### src/rtl/pe_feeder_pkg.sv
// Shared types and sizing helpers for the PE stream feeder.
// The optional replay behaviour is selected with the PE_FEEDER_REPLAY_EN macro.
package pe_feeder_pkg;

  typedef enum logic [1:0] {
    ST_IDLE   = 2'd0,
    ST_STREAM = 2'd1,
    ST_DRAIN  = 2'd2
  } state_t;

  localparam int DEPTH_DFLT = 4;
  localparam int LAT_DFLT   = 3;

  // Bits needed to index 0..n-1, never less than one.
  function automatic int cnt_w(input int n);
    return (n <= 1) ? 1 : $clog2(n);
  endfunction

endpackage

### src/rtl/pe_feeder_buf.sv
// Operand buffer: DEPTH entries of {x, w}, one write port, one asynchronous read port.
// Contents are not reset; only the fill count in the parent decides what is valid.
module pe_feeder_buf
  import pe_feeder_pkg::*;
#(
  parameter int DEPTH = DEPTH_DFLT,
  parameter int XW    = 8,
  parameter int WW    = 8,
  localparam int AW   = cnt_w(DEPTH)
) (
  input  logic          i_clk,
  input  logic          wr_en,
  input  logic [AW-1:0] wr_addr,
  input  logic [XW-1:0] wr_x,
  input  logic [WW-1:0] wr_w,
  input  logic [AW-1:0] rd_addr,
  output logic [XW-1:0] rd_x,
  output logic [WW-1:0] rd_w
);

  logic [XW+WW-1:0] mem [DEPTH];

  always_ff @(posedge i_clk) begin
    if (wr_en) mem[wr_addr] <= {wr_x, wr_w};
  end

  assign {rd_x, rd_w} = mem[rd_addr];

endmodule

### src/rtl/pe_stream_feeder.sv
// Streams a buffered (x, w) vector into a PE chain and captures the chain's final sum.
// With PE_FEEDER_REPLAY_EN defined the buffer stays full after a run so it can be replayed.
module pe_stream_feeder
  import pe_feeder_pkg::*;
#(
  parameter int XW    = 8,
  parameter int WW    = 8,
  parameter int BW1   = 16,
  parameter int BW2   = 17,
  parameter int DEPTH = DEPTH_DFLT,
  parameter int LAT   = LAT_DFLT
) (
  input  logic           i_clk,
  input  logic           i_rst,
  input  logic           i_ld_valid,
  output logic           o_ld_ready,
  input  logic [XW-1:0]  i_ld_x,
  input  logic [WW-1:0]  i_ld_w,
  input  logic           i_start,
  input  logic [BW1-1:0] i_psum_init,
  output logic [XW-1:0]  o_x,
  output logic [WW-1:0]  o_w,
  output logic [BW1-1:0] o_psum,
  output logic           o_valid,
  input  logic [BW2-1:0] i_pe_psum,
  output logic [BW2-1:0] o_result,
  output logic           o_result_valid,
  output logic           o_busy
);

  localparam int IW = cnt_w(DEPTH);
  localparam int CW = cnt_w(DEPTH + 1);
  localparam int DW = cnt_w(LAT);
  localparam logic [IW-1:0] LAST_IDX = IW'(DEPTH - 1);
  localparam logic [CW-1:0] FULL     = CW'(DEPTH);
  localparam logic [DW-1:0] DRN_LAST = DW'(LAT - 2);

  state_t        state;
  logic [CW-1:0] wr_cnt;
  logic [IW-1:0] rd_idx;
  logic [DW-1:0] drn_cnt;
  logic [IW-1:0] rd_addr;
  logic [XW-1:0] rd_x;
  logic [WW-1:0] rd_w;
  logic          ld_fire;
  logic          done;

  // Load port: a pair transfers on a rising edge where i_ld_valid and o_ld_ready
  // are both high; i_ld_x/i_ld_w must be stable while i_ld_valid is high.
  assign o_ld_ready = (state == ST_IDLE) && (wr_cnt < FULL);
  assign ld_fire    = i_ld_valid && o_ld_ready;

  pe_feeder_buf #(
    .DEPTH (DEPTH),
    .XW    (XW),
    .WW    (WW)
  ) u_buf (
    .i_clk   (i_clk),
    .wr_en   (ld_fire),
    .wr_addr (wr_cnt[IW-1:0]),
    .wr_x    (i_ld_x),
    .wr_w    (i_ld_w),
    .rd_addr (rd_addr),
    .rd_x    (rd_x),
    .rd_w    (rd_w)
  );

  // rd_idx is the pair currently on the outputs, so the read port looks one ahead.
  always_comb begin
    rd_addr = '0;
    if (state == ST_STREAM && rd_idx != LAST_IDX) rd_addr = rd_idx + 1'b1;
  end

  always_comb begin
    done = 1'b0;
    if (state == ST_STREAM && rd_idx == LAST_IDX && LAT == 1) done = 1'b1;
    if (state == ST_DRAIN && drn_cnt == DRN_LAST) done = 1'b1;
  end

  always_ff @(posedge i_clk or posedge i_rst) begin
    if (i_rst) begin
      state          <= ST_IDLE;
      wr_cnt         <= '0;
      rd_idx         <= '0;
      drn_cnt        <= '0;
      o_x            <= '0;
      o_w            <= '0;
      o_psum         <= '0;
      o_valid        <= 1'b0;
      o_result       <= '0;
      o_result_valid <= 1'b0;
      o_busy         <= 1'b0;
    end else begin
      o_result_valid <= 1'b0;
      case (state)
        ST_IDLE: begin
          if (ld_fire) wr_cnt <= wr_cnt + 1'b1;
          if (i_start && wr_cnt == FULL) begin
            state   <= ST_STREAM;
            rd_idx  <= '0;
            o_x     <= rd_x;
            o_w     <= rd_w;
            o_psum  <= i_psum_init;
            o_valid <= 1'b1;
            o_busy  <= 1'b1;
          end
        end
        ST_STREAM: begin
          if (rd_idx != LAST_IDX) begin
            rd_idx <= rd_idx + 1'b1;
            o_x    <= rd_x;
            o_w    <= rd_w;
            o_psum <= '0;
          end else begin
            o_x     <= '0;
            o_w     <= '0;
            o_psum  <= '0;
            o_valid <= 1'b0;
            drn_cnt <= '0;
            if (LAT > 1) state <= ST_DRAIN;
          end
        end
        ST_DRAIN: begin
          drn_cnt <= drn_cnt + 1'b1;
        end
        default: state <= ST_IDLE;
      endcase

      // The last operand has cleared the PE pipeline: its sum is on i_pe_psum now.
      if (done) begin
        state          <= ST_IDLE;
        o_result       <= i_pe_psum;
        o_result_valid <= 1'b1;
        o_busy         <= 1'b0;
`ifdef PE_FEEDER_REPLAY_EN
        wr_cnt         <= wr_cnt;
`else
        wr_cnt         <= '0;
`endif
      end
    end
  end

endmodule

### config.mk
export PLATFORM = asap7
export DESIGN_NAME = pe_stream_feeder
export DESIGN_NICKNAME = d
export VERILOG_FILES = /design/src/rtl/pe_feeder_pkg.sv /design/src/rtl/pe_feeder_buf.sv /design/src/rtl/pe_stream_feeder.sv
export SDC_FILE = /design/constraint.sdc
export NUM_CORES = 1
export LEC_CHECK = 0
export ABC_AREA = 0
export ABC_CLOCK_PERIOD_IN_PS = 500
export BUFFER_PORTS_ARGS = -buffer_cell BUFx2_ASAP7_75t_R
export CORE_AREA = 1 1 13.9 14.1
export CORNER = WC
export DETAILED_ROUTE_END_ITERATION = 8
export DIE_AREA = 0 0 14.9 15.1
export GPL_TIMING_DRIVEN = 0
export MAX_ROUTING_LAYER = M5
export PLACE_DENSITY_LB_ADDON = 0.12
export SYNTH_ARGS = -nofsm -noshare
export SYNTH_HDL_FRONTEND = slang
export SYNTH_HIERARCHICAL = 1
export SYNTH_MINIMUM_KEEP_SIZE = 0
export SYNTH_SLANG_ARGS = --single-unit
### constraint.sdc
# times in ps, capacitances in fF
create_clock -name i_clk -period 500 [get_ports i_clk]
set_clock_uncertainty 20 [all_clocks]
set_input_delay 125 -clock i_clk [delete_from_list [all_inputs] [get_ports i_clk]]
set_output_delay 125 -clock i_clk [all_outputs]
set_load 2 [all_outputs]
### asap7_excerpts/config.mk
# Some lines of asap7/config.mk
# The design's config.mk overrides what is set with ?=.
export DONT_USE_CELLS          = *x1p*_ASAP7* *xp*_ASAP7*
export DONT_USE_CELLS          += SDF* ICG*
export PLACE_DENSITY ?= 0.60
export MIN_ROUTING_LAYER       ?= M2
export MIN_CLK_ROUTING_LAYER   ?= M4
export MAX_ROUTING_LAYER       ?= M7
### asap7_excerpts/tech.lef
# Some lines of asap7/lef/asap7_tech_1x_201209.lef
LAYER M2
  TYPE ROUTING ;
  DIRECTION HORIZONTAL ;
  WIDTH 0.018 ;
  PITCH 0.045 0.036 ;
END M2
LAYER M3
  TYPE ROUTING ;
  DIRECTION VERTICAL ;
  PITCH 0.036 ;
  WIDTH 0.018 ;
END M3
LAYER M4
  TYPE ROUTING ;
  DIRECTION HORIZONTAL ;
  PITCH 0.048 ;
  WIDTH 0.024 ;
END M4
LAYER M5
  TYPE ROUTING ;
  DIRECTION VERTICAL ;
  PITCH 0.048 ;
  WIDTH 0.024 ;
END M5
LAYER M6
  TYPE ROUTING ;
  DIRECTION HORIZONTAL ;
  PITCH 0.064 ;
  WIDTH 0.032 ;
END M6
LAYER M7
  TYPE ROUTING ;
  DIRECTION VERTICAL ;
  PITCH 0.064 ;
  WIDTH 0.032 ;
  TYPE ROUTING ;
  DIRECTION VERTICAL ;
END M7
# Some lines of asap7/lef/asap7sc7p5t_28_R_1x_220121a.lef
SITE asap7sc7p5t
  CLASS CORE ;
  SIZE 0.054 BY 0.270 ;
END asap7sc7p5t
### asap7_excerpts/setRC.tcl
# Some lines of asap7/setRC.tcl
# kohm/um and fF/um, for estimates until the routed wires are extracted.
set_layer_rc -layer M2 -resistance 4.62311E-02 -capacitance 1.84542E-01
set_layer_rc -layer M3 -resistance 3.63251E-02 -capacitance 1.53955E-01
set_layer_rc -layer M4 -resistance 2.03083E-02 -capacitance 1.89434E-01
set_layer_rc -layer M5 -resistance 1.93005E-02 -capacitance 1.71593E-01
set_layer_rc -layer M6 -resistance 1.18619E-02 -capacitance 1.76146E-01
set_layer_rc -layer M7 -resistance 1.25311E-02 -capacitance 1.47030E-01
set_wire_rc -signal -resistance 3.23151E-02 -capacitance 1.73323E-01
set_wire_rc -clock -resistance 5.13971E-02 -capacitance 1.44549E-01
### asap7_excerpts/cells.lib
/* Excerpt of the cell library that the flow read, with its values unchanged. Cells: for some kinds
   of gate, the type with the most total area after synthesis (run 1). It also covers part of the
   worst setup path after synthesis (run 1). Some of that path's arcs have their delay table, with
   only the index points near the path's slews and loads. Of an arc's conditions, only those that
   set its delay on the path are kept. Further tables are examples, with their first few index
   points only. All files have the units and conditions of the first. Everything else is left out.
   */
/* asap7/lib/NLDM/asap7sc7p5t_AO_RVT_SS_nldm_211120.lib.gz */
library (asap7sc7p5t_AO_RVT_SS_nldm_211120) {
  delay_model : table_lookup;
  capacitive_load_unit (1,ff);
  leakage_power_unit : "1pW";
  time_unit : "1ps";
  voltage_unit : "1V";
  input_threshold_pct_fall : 50;
  input_threshold_pct_rise : 50;
  nom_temperature : 100;
  nom_voltage : 0.63;
  output_threshold_pct_fall : 50;
  output_threshold_pct_rise : 50;
  slew_lower_threshold_pct_fall : 10;
  slew_lower_threshold_pct_rise : 10;
  slew_upper_threshold_pct_fall : 90;
  slew_upper_threshold_pct_rise : 90;
  operating_conditions (PVT_0P63V_100C) {
    process : 1;
    temperature : 100;
    voltage : 0.63;
  }
  lu_table_template (delay_template_7x7_x1) {
    variable_1 : input_net_transition;
    variable_2 : total_output_net_capacitance;
  }
  cell (AO21x1_ASAP7_75t_R) {
    area : 0.08748;
    leakage_power () {
      value : 1595.57;
    }
    pin (Y) {
      direction : output;
      function : "(A1 * A2) + (B)";
      timing () {
        related_pin : "B";
        timing_sense : positive_unate;
        timing_type : combinational;
        when : "(!A1 * A2)";
        cell_rise (delay_template_7x7_x1) {
          index_1 ("5, 10, 20");
          index_2 ("0.72, 1.44");
          values ( \
            "19.6543, 24.6058", \
            "21.4816, 26.4092", \
            "25.0036, 29.9268" \
          );
        }
      }
    }
    pin (A1) {
      direction : input;
      capacitance : 0.514506;
    }
    pin (A2) {
      direction : input;
      capacitance : 0.528252;
    }
    pin (B) {
      direction : input;
      capacitance : 0.529141;
    }
  }
}
/* asap7/lib/NLDM/asap7sc7p5t_INVBUF_RVT_SS_nldm_220122.lib.gz */
library (asap7sc7p5t_INVBUF_RVT_SS_nldm_211120) {
  cell (INVx1_ASAP7_75t_R) {
    area : 0.04374;
    leakage_power () {
      value : 707.158;
    }
    pin (Y) {
      direction : output;
      function : "!A";
    }
    pin (A) {
      direction : input;
      capacitance : 0.578766;
    }
  }
}
/* asap7/lib/NLDM/asap7sc7p5t_OA_RVT_SS_nldm_211120.lib.gz */
library (asap7sc7p5t_OA_RVT_SS_nldm_211120) {
  power_lut_template (power_template_7x7_x1) {
    variable_1 : input_transition_time;
    variable_2 : total_output_net_capacitance;
  }
  cell (OA21x2_ASAP7_75t_R) {
    area : 0.10206;
    leakage_power () {
      value : 2495.68;
    }
    pin (Y) {
      direction : output;
      function : "(A1 * B) + (A2 * B)";
      internal_power () {
        related_pin : "B";
        when : "(!A1 * A2)";
        rise_power (power_template_7x7_x1) {
          index_1 ("5, 10");
          index_2 ("1.44, 2.88, 5.76");
          values ( \
            "0.137654, 0.143701, 0.149335", \
            "0.135728, 0.141562, 0.147293" \
          );
        }
      }
    }
    pin (A1) {
      direction : input;
      capacitance : 0.513005;
    }
    pin (A2) {
      direction : input;
      capacitance : 0.542924;
    }
    pin (B) {
      direction : input;
      capacitance : 0.531608;
    }
  }
}
/* asap7/lib/NLDM/asap7sc7p5t_SEQ_RVT_SS_nldm_220123.lib */
library (asap7sc7p5t_SEQ_RVT_SS_nldm_220123) {
  lu_table_template (delay_template_7x7) {
    variable_1 : input_net_transition;
    variable_2 : total_output_net_capacitance;
  }
  power_lut_template (passive_power_template_7x1) {
    variable_1 : input_transition_time;
  }
  cell (DFFASRHQNx1_ASAP7_75t_R) {
    area : 0.37908;
    leakage_power () {
      value : 4004.39;
    }
    pin (QN) {
      direction : output;
      function : "IQN";
      timing () {
        related_pin : "CLK";
        timing_sense : non_unate;
        timing_type : rising_edge;
        cell_fall (delay_template_7x7) {
          index_1 ("5, 10");
          index_2 ("2.88, 5.76");
          values ( \
            "103.894, 124.444", \
            "105.75, 126.286" \
          );
        }
      }
    }
    pin (CLK) {
      direction : input;
      capacitance : 0.433982;
      internal_power () {
        when : "(!D * !RESETN * !SETN * !QN)";
        rise_power (passive_power_template_7x1) {
          index_1 ("5, 10, 20");
          values ( \
            "0.212268, 0.210696, 0.208206" \
          );
        }
      }
    }
    pin (D) {
      direction : input;
      capacitance : 0.527811;
    }
    pin (RESETN) {
      direction : input;
      capacitance : 0.704025;
    }
    pin (SETN) {
      direction : input;
      capacitance : 1.02641;
    }
    ff (IQN,IQNN) {
      clear : "!SETN";
      clocked_on : "CLK";
      next_state : "!D";
      preset : "!RESETN";
    }
  }
}
/* asap7/lib/NLDM/asap7sc7p5t_SIMPLE_RVT_SS_nldm_211120.lib.gz */
library (asap7sc7p5t_SIMPLE_RVT_SS_nldm_211120) {
  lu_table_template (delay_template_7x7_x1) {
    variable_1 : input_net_transition;
    variable_2 : total_output_net_capacitance;
  }
  cell (AND4x2_ASAP7_75t_R) {
    area : 0.11664;
    pin (Y) {
      direction : output;
      function : "(A * B * C * D)";
      timing () {
        related_pin : "B";
        timing_sense : positive_unate;
        timing_type : combinational;
        cell_rise (delay_template_7x7_x1) {
          index_1 ("5, 10, 20, 40");
          index_2 ("1.44, 2.88");
          values ( \
            "49.9968, 57.4131", \
            "51.2255, 58.6372", \
            "53.5712, 60.9657", \
            "58.2064, 65.751" \
          );
        }
      }
    }
    pin (A) {
      direction : input;
      capacitance : 0.551918;
    }
    pin (B) {
      direction : input;
      capacitance : 0.510145;
    }
    pin (C) {
      direction : input;
      capacitance : 0.506516;
    }
    pin (D) {
      direction : input;
      capacitance : 0.524189;
    }
  }
  cell (NAND2x1_ASAP7_75t_R) {
    area : 0.08748;
    leakage_power () {
      value : 1019.9;
    }
    pin (Y) {
      direction : output;
      function : "(!A) + (!B)";
    }
    pin (A) {
      direction : input;
      capacitance : 0.924899;
    }
    pin (B) {
      direction : input;
      capacitance : 0.924444;
    }
  }
  cell (XOR2x2_ASAP7_75t_R) {
    area : 0.16038;
    pin (Y) {
      direction : output;
      function : "(A * !B) + (!A * B)";
      timing () {
        related_pin : "B";
        timing_sense : negative_unate;
        timing_type : combinational;
        when : "A";
        cell_rise (delay_template_7x7_x1) {
          index_1 ("40, 80");
          index_2 ("1.44, 2.88");
          values ( \
            "59.9333, 65.8999", \
            "69.838, 75.7896" \
          );
        }
      }
    }
    pin (A) {
      direction : input;
      capacitance : 0.847255;
    }
    pin (B) {
      direction : input;
      capacitance : 0.901156;
    }
  }
}
* The excerpt's cells in the synthesized netlist (run 1) *
instances and area
  library cell      count  area of all instances (um^2)
  DFFASRHQNx1       61     23.124
  OA21x2            67     6.838
  AO21x1            58     5.074
  INVx1             113    4.943
  NAND2x1           34     2.974
  AND4x2            16     1.866
  XOR2x2            1      0.160
  other types (28)  263    39.264
  all cells         613    84.243

* Slew, load and delay along the worst setup path after synthesis (run 1) *
OpenSTA, ideal clock, no wires.

start of the path
  kind = reg-to-reg
  clock arrival at the launching flip-flop = 0.0 ps

arcs
  library cell  arc      transitions  input slew (ps)  fanout  load (fF)  cell delay (ps)
  DFFASRHQNx1   CLK->QN  rise->fall   0.0              4       3.35       105.4
  XOR2x2        B->Y     fall->rise   64.5             1       0.51       62.2
  AND3x1        C->Y     rise->rise   15.0             2       1.58       43.3
  BUFx6f        A->Y     rise->rise   32.3             10      8.04       36.5
  BUFx3         A->Y     rise->rise   25.6             10      8.36       45.1
  OA211x2       A2->Y    rise->rise   45.6             1       0.53       45.2
  AO21x1        B->Y     rise->rise   16.9             1       0.51       22.5
  AND4x2        B->Y     rise->rise   15.7             1       0.53       47.9
  AO21x1        B->Y     rise->rise   19.8             1       0.53       23.6

end of the path
  arrival time = 431.7 ps
  data required time = 445.2 ps
  slack = 13.5 ps

==> results by group, run 1 <==
Power
  – LEAKAGE: 1210 nW
  – Max IR drop VDD: 3.55 mV
  – Total Power: 1.31 mW
  – Power density over the cells: 12500 nW/um^2

Drt
  – M3 routed WL: 841 um
  – Final ANT Viol Nets: 0
  – DRT iter0 DRCs: 153
  – DR WL M4: around 130 um
  – Top sig layer: M5
  – M2 wire length: 706 um
  – Vias per inst: 6.59
  – Post-route DRC: 0
  – Wire per inst: ~1.9 um
  – Vias after detailed routing: 6055
  – WL final: about 1700 um
  – Drt pass-1 iters: 4

Floorplan
  – CORE AREA: 167 um^2
  – Chip Width: 14.9 um
  – Initial core utilization: 0.506
  – IO Count: 106
  – Full die area: 225 um^2
  – Die height: 15.1 um
  – Site Rows: 48

Critical path
  – WS Path Type: reg2reg
  – Worst endpoint required time: 567 ps
  – Crit. End Element: flop
  – Worst-path maximum fanout: 10
  – CP arrival: 562 ps
  – CP Launch Type: flop

Finish
  – Register area: 41.8 um^2
  – Area growth syn-to-layout: 24.3%
  – Commonest non-fill, non-tap cells in the layout: BUFx2, INVx1, OA21x2, DFFHQNx1
  – Share of cells above drive strength 1: 0.411
  – FILL cells: 871
  – ANT cells: 0
  – Multi-input gate area: around 33 um^2
  – Nets@finish: approximately 860
  – Commonest non-fill, non-tap cell in the layout: BUFx2

Clock network
  – Worst skew pair latency: around 120 ps
  – Sink Count: 125
  – Clock Tree Buf Depth: 2
  – H-Tree Depth: 4
  – Cts bufs inserted: 17
  – Clk slew on worst S/H paths: 21 ps
  – Hold buffers post-CTS: 0
  – Root buffer cell: BUFx4
  – CTS tree: done

Logic synthesis
  – Post-Syn Area: 84.2 um^2
  – Adder-Cell Fraction of Synth Area: 0
  – Seq/Total Area, Yosys: 0.496
  – Post-Synthesis Cells: 613
  – Synth warn: 33
  – Compound-Gate Fraction of Synth Area: 0.212
  – Synth Area per Inst: 0.137 um^2
  – Post-synth ARST share: 0.488
  – Simple-Gate Fraction of Synth Area: 0.175
  – Synth unique cells: 35
  – Main combinational cell family by area after synthesis: compound AO/OA/AOI/OAI gates
  – #FFs+latches synth: 125
  – Ys flop type: DFFHQNx1
  – Post-synthesis xor/xnor area fraction: 0.00381

STA
  – Worst slew pin tran: 94.6 ps
  – Final hold violations: 0
  – Max Freq: between 2 and 2.5 GHz
  – PnR worst setup slack: 4.51 ps
  – Fin crit period: 495 ps
  – Endpoints failing setup: 0
  – Relative slew slack: 0.704
  – Tcrit/Tclk final: 0.991
  – Count of pins over their slew limit: 0

Placed design
  – Pre-CTS WS: -23.2 ps
  – DP Wirelength: 1290 um
  – Gp weighted congestion: ~0.62
  – PortBufs: about 110

Run
  – MaxCap Viol Count: 0

Global routing
  – GRT overflow: 0
  – First-pass GRT wire length: 2740 um
  – Gr usage total: 0.123
  – Largest net degree at the start of global routing: 32
  – Number of global-route vias before repair: 5650

Worst hold path
  – Worst hold path type: in2reg

Outcome
  – Outcome: finished, final reports clean
==> sequential cells by signal, summed over array words and instances (netlist names) <==
| register | flops |
|---|---|
| o_valid | 1 |
| wr_cnt | 3 |
| o_x | 8 |
| o_result_valid | 1 |
| o_busy | 1 |
| u_buf/mem | 64 |
| state | 2 |
| rd_idx | 2 |
| o_result | 17 |
| o_w | 8 |
| drn_cnt | 2 |
| o_psum | 16 |
==> where the power goes <==
group / switching [mW] / total (mW) / leakage (nW) / internal (mW)
sequential: 0.0487 / 0.474 / 338 / 0.425
combinational: 0.292 / 0.612 / 778 / 0.319
clock: 0.0885 / 0.226 / 91.7 / 0.138
total: 0.429 / 1.31 / 1210 / 0.882
==> synth_stat cells, types with 2 or more instances <==
| cell type | number | area [um^2] |
|---|---|---|
| BUFx12f | 2 | 0.525 |
| OA211x2 | 16 | 1.87 |
| OR2x2 | 19 | 1.66 |
| AOI21x1 | 2 | 0.233 |
| NOR2x1 | 17 | 1.49 |
| OA21x2 | 67 | 6.84 |
| AND4x1 | 17 | 1.74 |
| OR4x1 | 17 | 1.74 |
| AO21x1 | 58 | 5.07 |
| DFFASRHQNx1 | 61 | 23.1 |
| NAND2x1 | 34 | 2.97 |
| AO21x2 | 12 | 1.22 |
| AND2x2 | 4 | 0.350 |
| BUFx6f | 11 | 1.60 |
| AO22x1 | 16 | 2.10 |
| AND4x2 | 16 | 1.87 |
| OR3x1 | 18 | 1.57 |
| BUFx3 | 9 | 0.787 |
| DFFHQNx1 | 64 | 18.7 |
| AND3x4 | 2 | 0.408 |
| BUFx2 | 21 | 1.53 |
| INVx1 | 113 | 4.94 |
| AND3x1 | 5 | 0.437 |
==> cells by family (layout without fill, tap and decap cells) <==
kind of cell | Yosys count | in the layout
other cells | 1 | 61
xor+xnor | 2 | 2
compound gates | 174 | 174
simple gates | 153 | 153
buf+inv | 158 | 308
flops | 125 | 125
==> layer usage <==
layer	vias to the layer above	track usage
M1	2361	-
M2	3292	0.225
M3	345	0.183
M4	57	0.0237
M5	0	0.0299
M6	0	-
M7	-	-
==> final timing paths <==
kind	startpoint	end	slack (ps)	depth (start not counted)
min reg2reg	u_buf/mem[0][1]	u_buf/mem[0][1]	81	2
min	i_psum_init[0]	o_psum[0]	13	2
max reg2reg	rd_idx[0]	o_w[2]	5	9
min in group asynchronous	i_rst	o_psum[15]	19	3
max in group asynchronous	i_rst	rd_idx[0]	360	4
max	rd_idx[0]	o_w[2]	5	9
==> critical path, stage by stage (launching register included) <==
cell,delay (ps)
DFFASRHQNx1,109
XOR2x2,54
AND3x4,47
BUFx12f,31
BUFx12f,30
NAND2x1,17
OA21x2,36
AO21x1,33
AND4x2,53
AO21x2,26
==> stage by stage <==
step	area, um^2	TNS, ps	utilization	hold WS [ps]	std cells
finish	105	0	0.629	12.8	919
global route	105	-2.88	0.629	6.07	919
CTS	104	0	0.623	8.97	914
detailed placement	98.0	-275	0.588	77.0	876
global placement	97.3	-1124	0.584	74.6	874
floorplan	86.9	0	-	70.5	673
==> timing repair <==
action / CTS / global route
setup buffers: 5 / 5
endpoints found under the setup margin: 16 / 17
endpoints found under the hold margin: 0 / 0
cloned: 1 / 0
gates resized for setup: 13 / 8
==> layout make-up <==
cell class,count,share of cell area
repair buffers,118,0.0890
inverters,115,0.0487
clock inverters,8,0.00501
flip-flops and latches,125,0.399
clock buffers,24,0.0404
plain buffers,43,0.0503
well taps,96,0.0267
tie cells,61,0.0255
multi-input cells,329,0.315
No activity file was read; power rests on OpenSTA's default activity.
==> run 2, diff against run 1 <==
Settings changed: ABC_CLOCK_PERIOD_IN_PS 500 to 520, CORE_AREA 1 1 13.9 14.1 to 1 1 13.3 13.5, DIE_AREA 0 0 14.9 15.1 to 0 0 14.3 14.5.
Clock period 500 ps to 520 ps, I/O delays scaled along.
==> results by group, run 2 (same netlist as run 1, synthesis figures left out) <==
Critical path
  – Worst endpoint required time: 588 ps (+21 ps)
  – CP Launch Type: flop
  – WS Path Type: reg2reg
  – Crit path cell chain: XOR2x2, AND3x2, BUFx6f, BUFx3, OA21x2, AO21x1, AND4x2, AO21x1
  – Delay of the slowest critical-path stage: 114 ps (+5 ps)
  – Delay-heaviest family, CP: flip-flops
  – Slowest cell on the critical path: DFFASRHQNx1
  – CP arrival: 576 ps (+14 ps)
  – Crit. End Element: flop
  – Buf+Inv Stages, Crit Path: 2 (unchanged)
  – Worst-path maximum fanout: 10 (unchanged)
  – Critical Path Most Common Cell: AO21x1

STA
  – RSZ-0062 raised after global routing: false
  – Fin crit period: 509 ps (+13.1 ps)
  – Final hold violations: 0 (unchanged)
  – Endpoints failing setup: 0 (unchanged)
  – Worst slew pin tran: 96.3 ps (+1.75 ps)
  – PnR worst setup slack: 11.4 ps (+6.89 ps)
  – Relative slew slack: 0.699 (-0.00545)
  – Count of pins over their slew limit: 0 (unchanged)
  – Final setup TNS: 0 ps (unchanged)
  – Tcrit/Tclk final: 0.978 (-0.0129)
  – Hold Slack: 18.1 ps (+5.27 ps)
  – Max Freq: 1.97 GHz (-2.6%)

Drt
  – Post-route DRC: 0 (unchanged)
  – Wire per inst: 1.83 um (-3.0%)
  – Vias after detailed routing: 5991 (-1.1%)
  – WL final: 1660 um (-4.2%)
  – Vias per inst: 6.60 (+0.14%)
  – Final ANT Viol Nets: 0 (unchanged)
  – DRT iter0 DRCs: 106 (-31%)
  – Drt pass-1 iters: 4 (unchanged)

Run
  – MaxCap Viol Count: 0 (unchanged)

Clock network
  – CTS tree: done
  – Sink Count: 125 (unchanged)
  – Worst skew pair latency: 122 ps (about the same)
  – Clock Tree Buf Depth: 2 (unchanged)
  – Cts bufs inserted: 17 (unchanged)
  – H-Tree Depth: 4 (unchanged)
  – Clk slew on worst S/H paths: 20 ps (about the same)
  – Root buffer cell: BUFx4

Finish
  – Share of cells above drive strength 1: 0.408 (-0.00260)
  – Top reg by flops: u_buf/mem
  – Largest registers: u_buf/mem x64, o_result x17, o_psum x16
  – Commonest non-fill, non-tap cells in the layout: BUFx2, INVx1, OA21x2, DFFHQNx1
  – Area growth syn-to-layout: 23.1%
  – Layout Utilization: 0.681 (+0.0524)
  – FILL cells: 789 (-9.4%)
  – Multi-input gate area: 32.9 um^2 (-0.31%)
  – ANT cells: 0 (unchanged)
  – Commonest non-fill, non-tap cell in the layout: BUFx2
  – Register area: 41.8 um^2 (unchanged)
  – Final Cell Area: 104 um^2 (-0.98%)
  – Non-filler cells, final: 908 (-1.2%)
  – Max reg flops: 64 (unchanged)
  – Nets@finish: 856 (-0.81%)

Global routing
  – Gr usage total: 0.130 (+0.00756)
  – Largest net degree at the start of global routing: 26 (-19%)
  – GRT overflow: 0 (unchanged)
  – Number of global-route vias before repair: 5697 (+0.83%)
  – First-pass GRT wire length: 2700 um (-1.6%)

Floorplan
  – Die height: 14.5 um (-4.0%)
  – Chip Width: 14.3 um (-4.0%)
  – CORE AREA: 152 um^2 (-8.6%)
  – Initial core utilization: 0.553 (+0.0476)
  – Full die area: 207 um^2 (-7.8%)
  – Site Rows: 46 (-4.2%)
  – IO Count: 106 (unchanged)

Power
  – Power density over the cells: 12200 nW/um^2 (-2.7%)
  – Total Power: 1.26 mW (-3.6%)
  – Max IR drop VDD: 3.51 mV (-0.90%)
  – LEAKAGE: 1170 nW (-3.0%)

Placed design
  – DP Wirelength: 1290 um (-0.19%)
  – Gp weighted congestion: 0.668 (+7.0%)
  – PortBufs: 105 (unchanged)
  – Area after DPL: 97.8 um^2 (-0.18%)
  – # placed instances: 872 (-0.46%)
  – Pre-CTS WS: -0.765 ps (+22.4 ps)

Outcome
  – Outcome: finished, final reports clean

Worst hold path
  – Worst hold path type: in2reg
run 2: cell count changes in the layout (fill, tap and decap cells not counted), sizes merged:
cell / previous run / this run
INV: 123 / 117
BUF: 185 / 184
run 2: path summary, 6_finish.rpt:
kind                           startpoint          end  slack, ps  depth (start not counted)
max in group asynchronous           i_rst  o_result[3]        316                          5
min in group asynchronous           i_rst    o_psum[0]         32                          3
setup reg to reg                rd_idx[1]       o_w[0]         11                          8
hold / removal             i_psum_init[8]    o_psum[8]         18                          2
setup / recovery                rd_idx[1]       o_w[0]         11                          8
hold reg to reg                 wr_cnt[2]    wr_cnt[2]         76                          1
run 2: where the power goes:
group,leakage [nW],internal (mW),switching (mW)
Clock,108,0.161,0.0832
Combinational,726,0.290,0.273
Sequential,338,0.409,0.0480
Total,1170,0.859,0.404
run 2: layout make-up:
class                      count  area share
buffer                        43      0.0440
tap                           92      0.0259
multi-input combinational    329       0.317
clock buffer                  30      0.0509
sequential                   125       0.403
tie                           61      0.0257
timing repair buffer         111      0.0823
clock inverter                 2     0.00155
inverter                     115      0.0492
run 2: routing by layer:
metal | routed length (um) | part of all wire | global-route usage
M2 | 664 | 0.40 | 0.227
M3 | 803 | 0.48 | 0.199
M4 | 138 | 0.083 | 0.0306
M5 | 56 | 0.034 | 0.0329
M6 | 0 | 0 | -
M7 | 0 | 0 | -
run 2: timing repair:
action                                  CTS  global route
endpoints found under the hold margin     0            14
hold buffers                              0             1
setup buffers                             0             3
gates cloned                              0             0
gates resized for setup                   5             2
endpoints found under the setup margin   14            10
run 2: worst register-to-register path, stage by stage, from the launching register on:
cell and delay [ps]:
DFFASRHQNx1 114, XOR2x2 64, AND3x2 46, BUFx6f 37, BUFx3 46, OA21x2 39, AO21x1 31, AND4x2 53
AO21x1 25
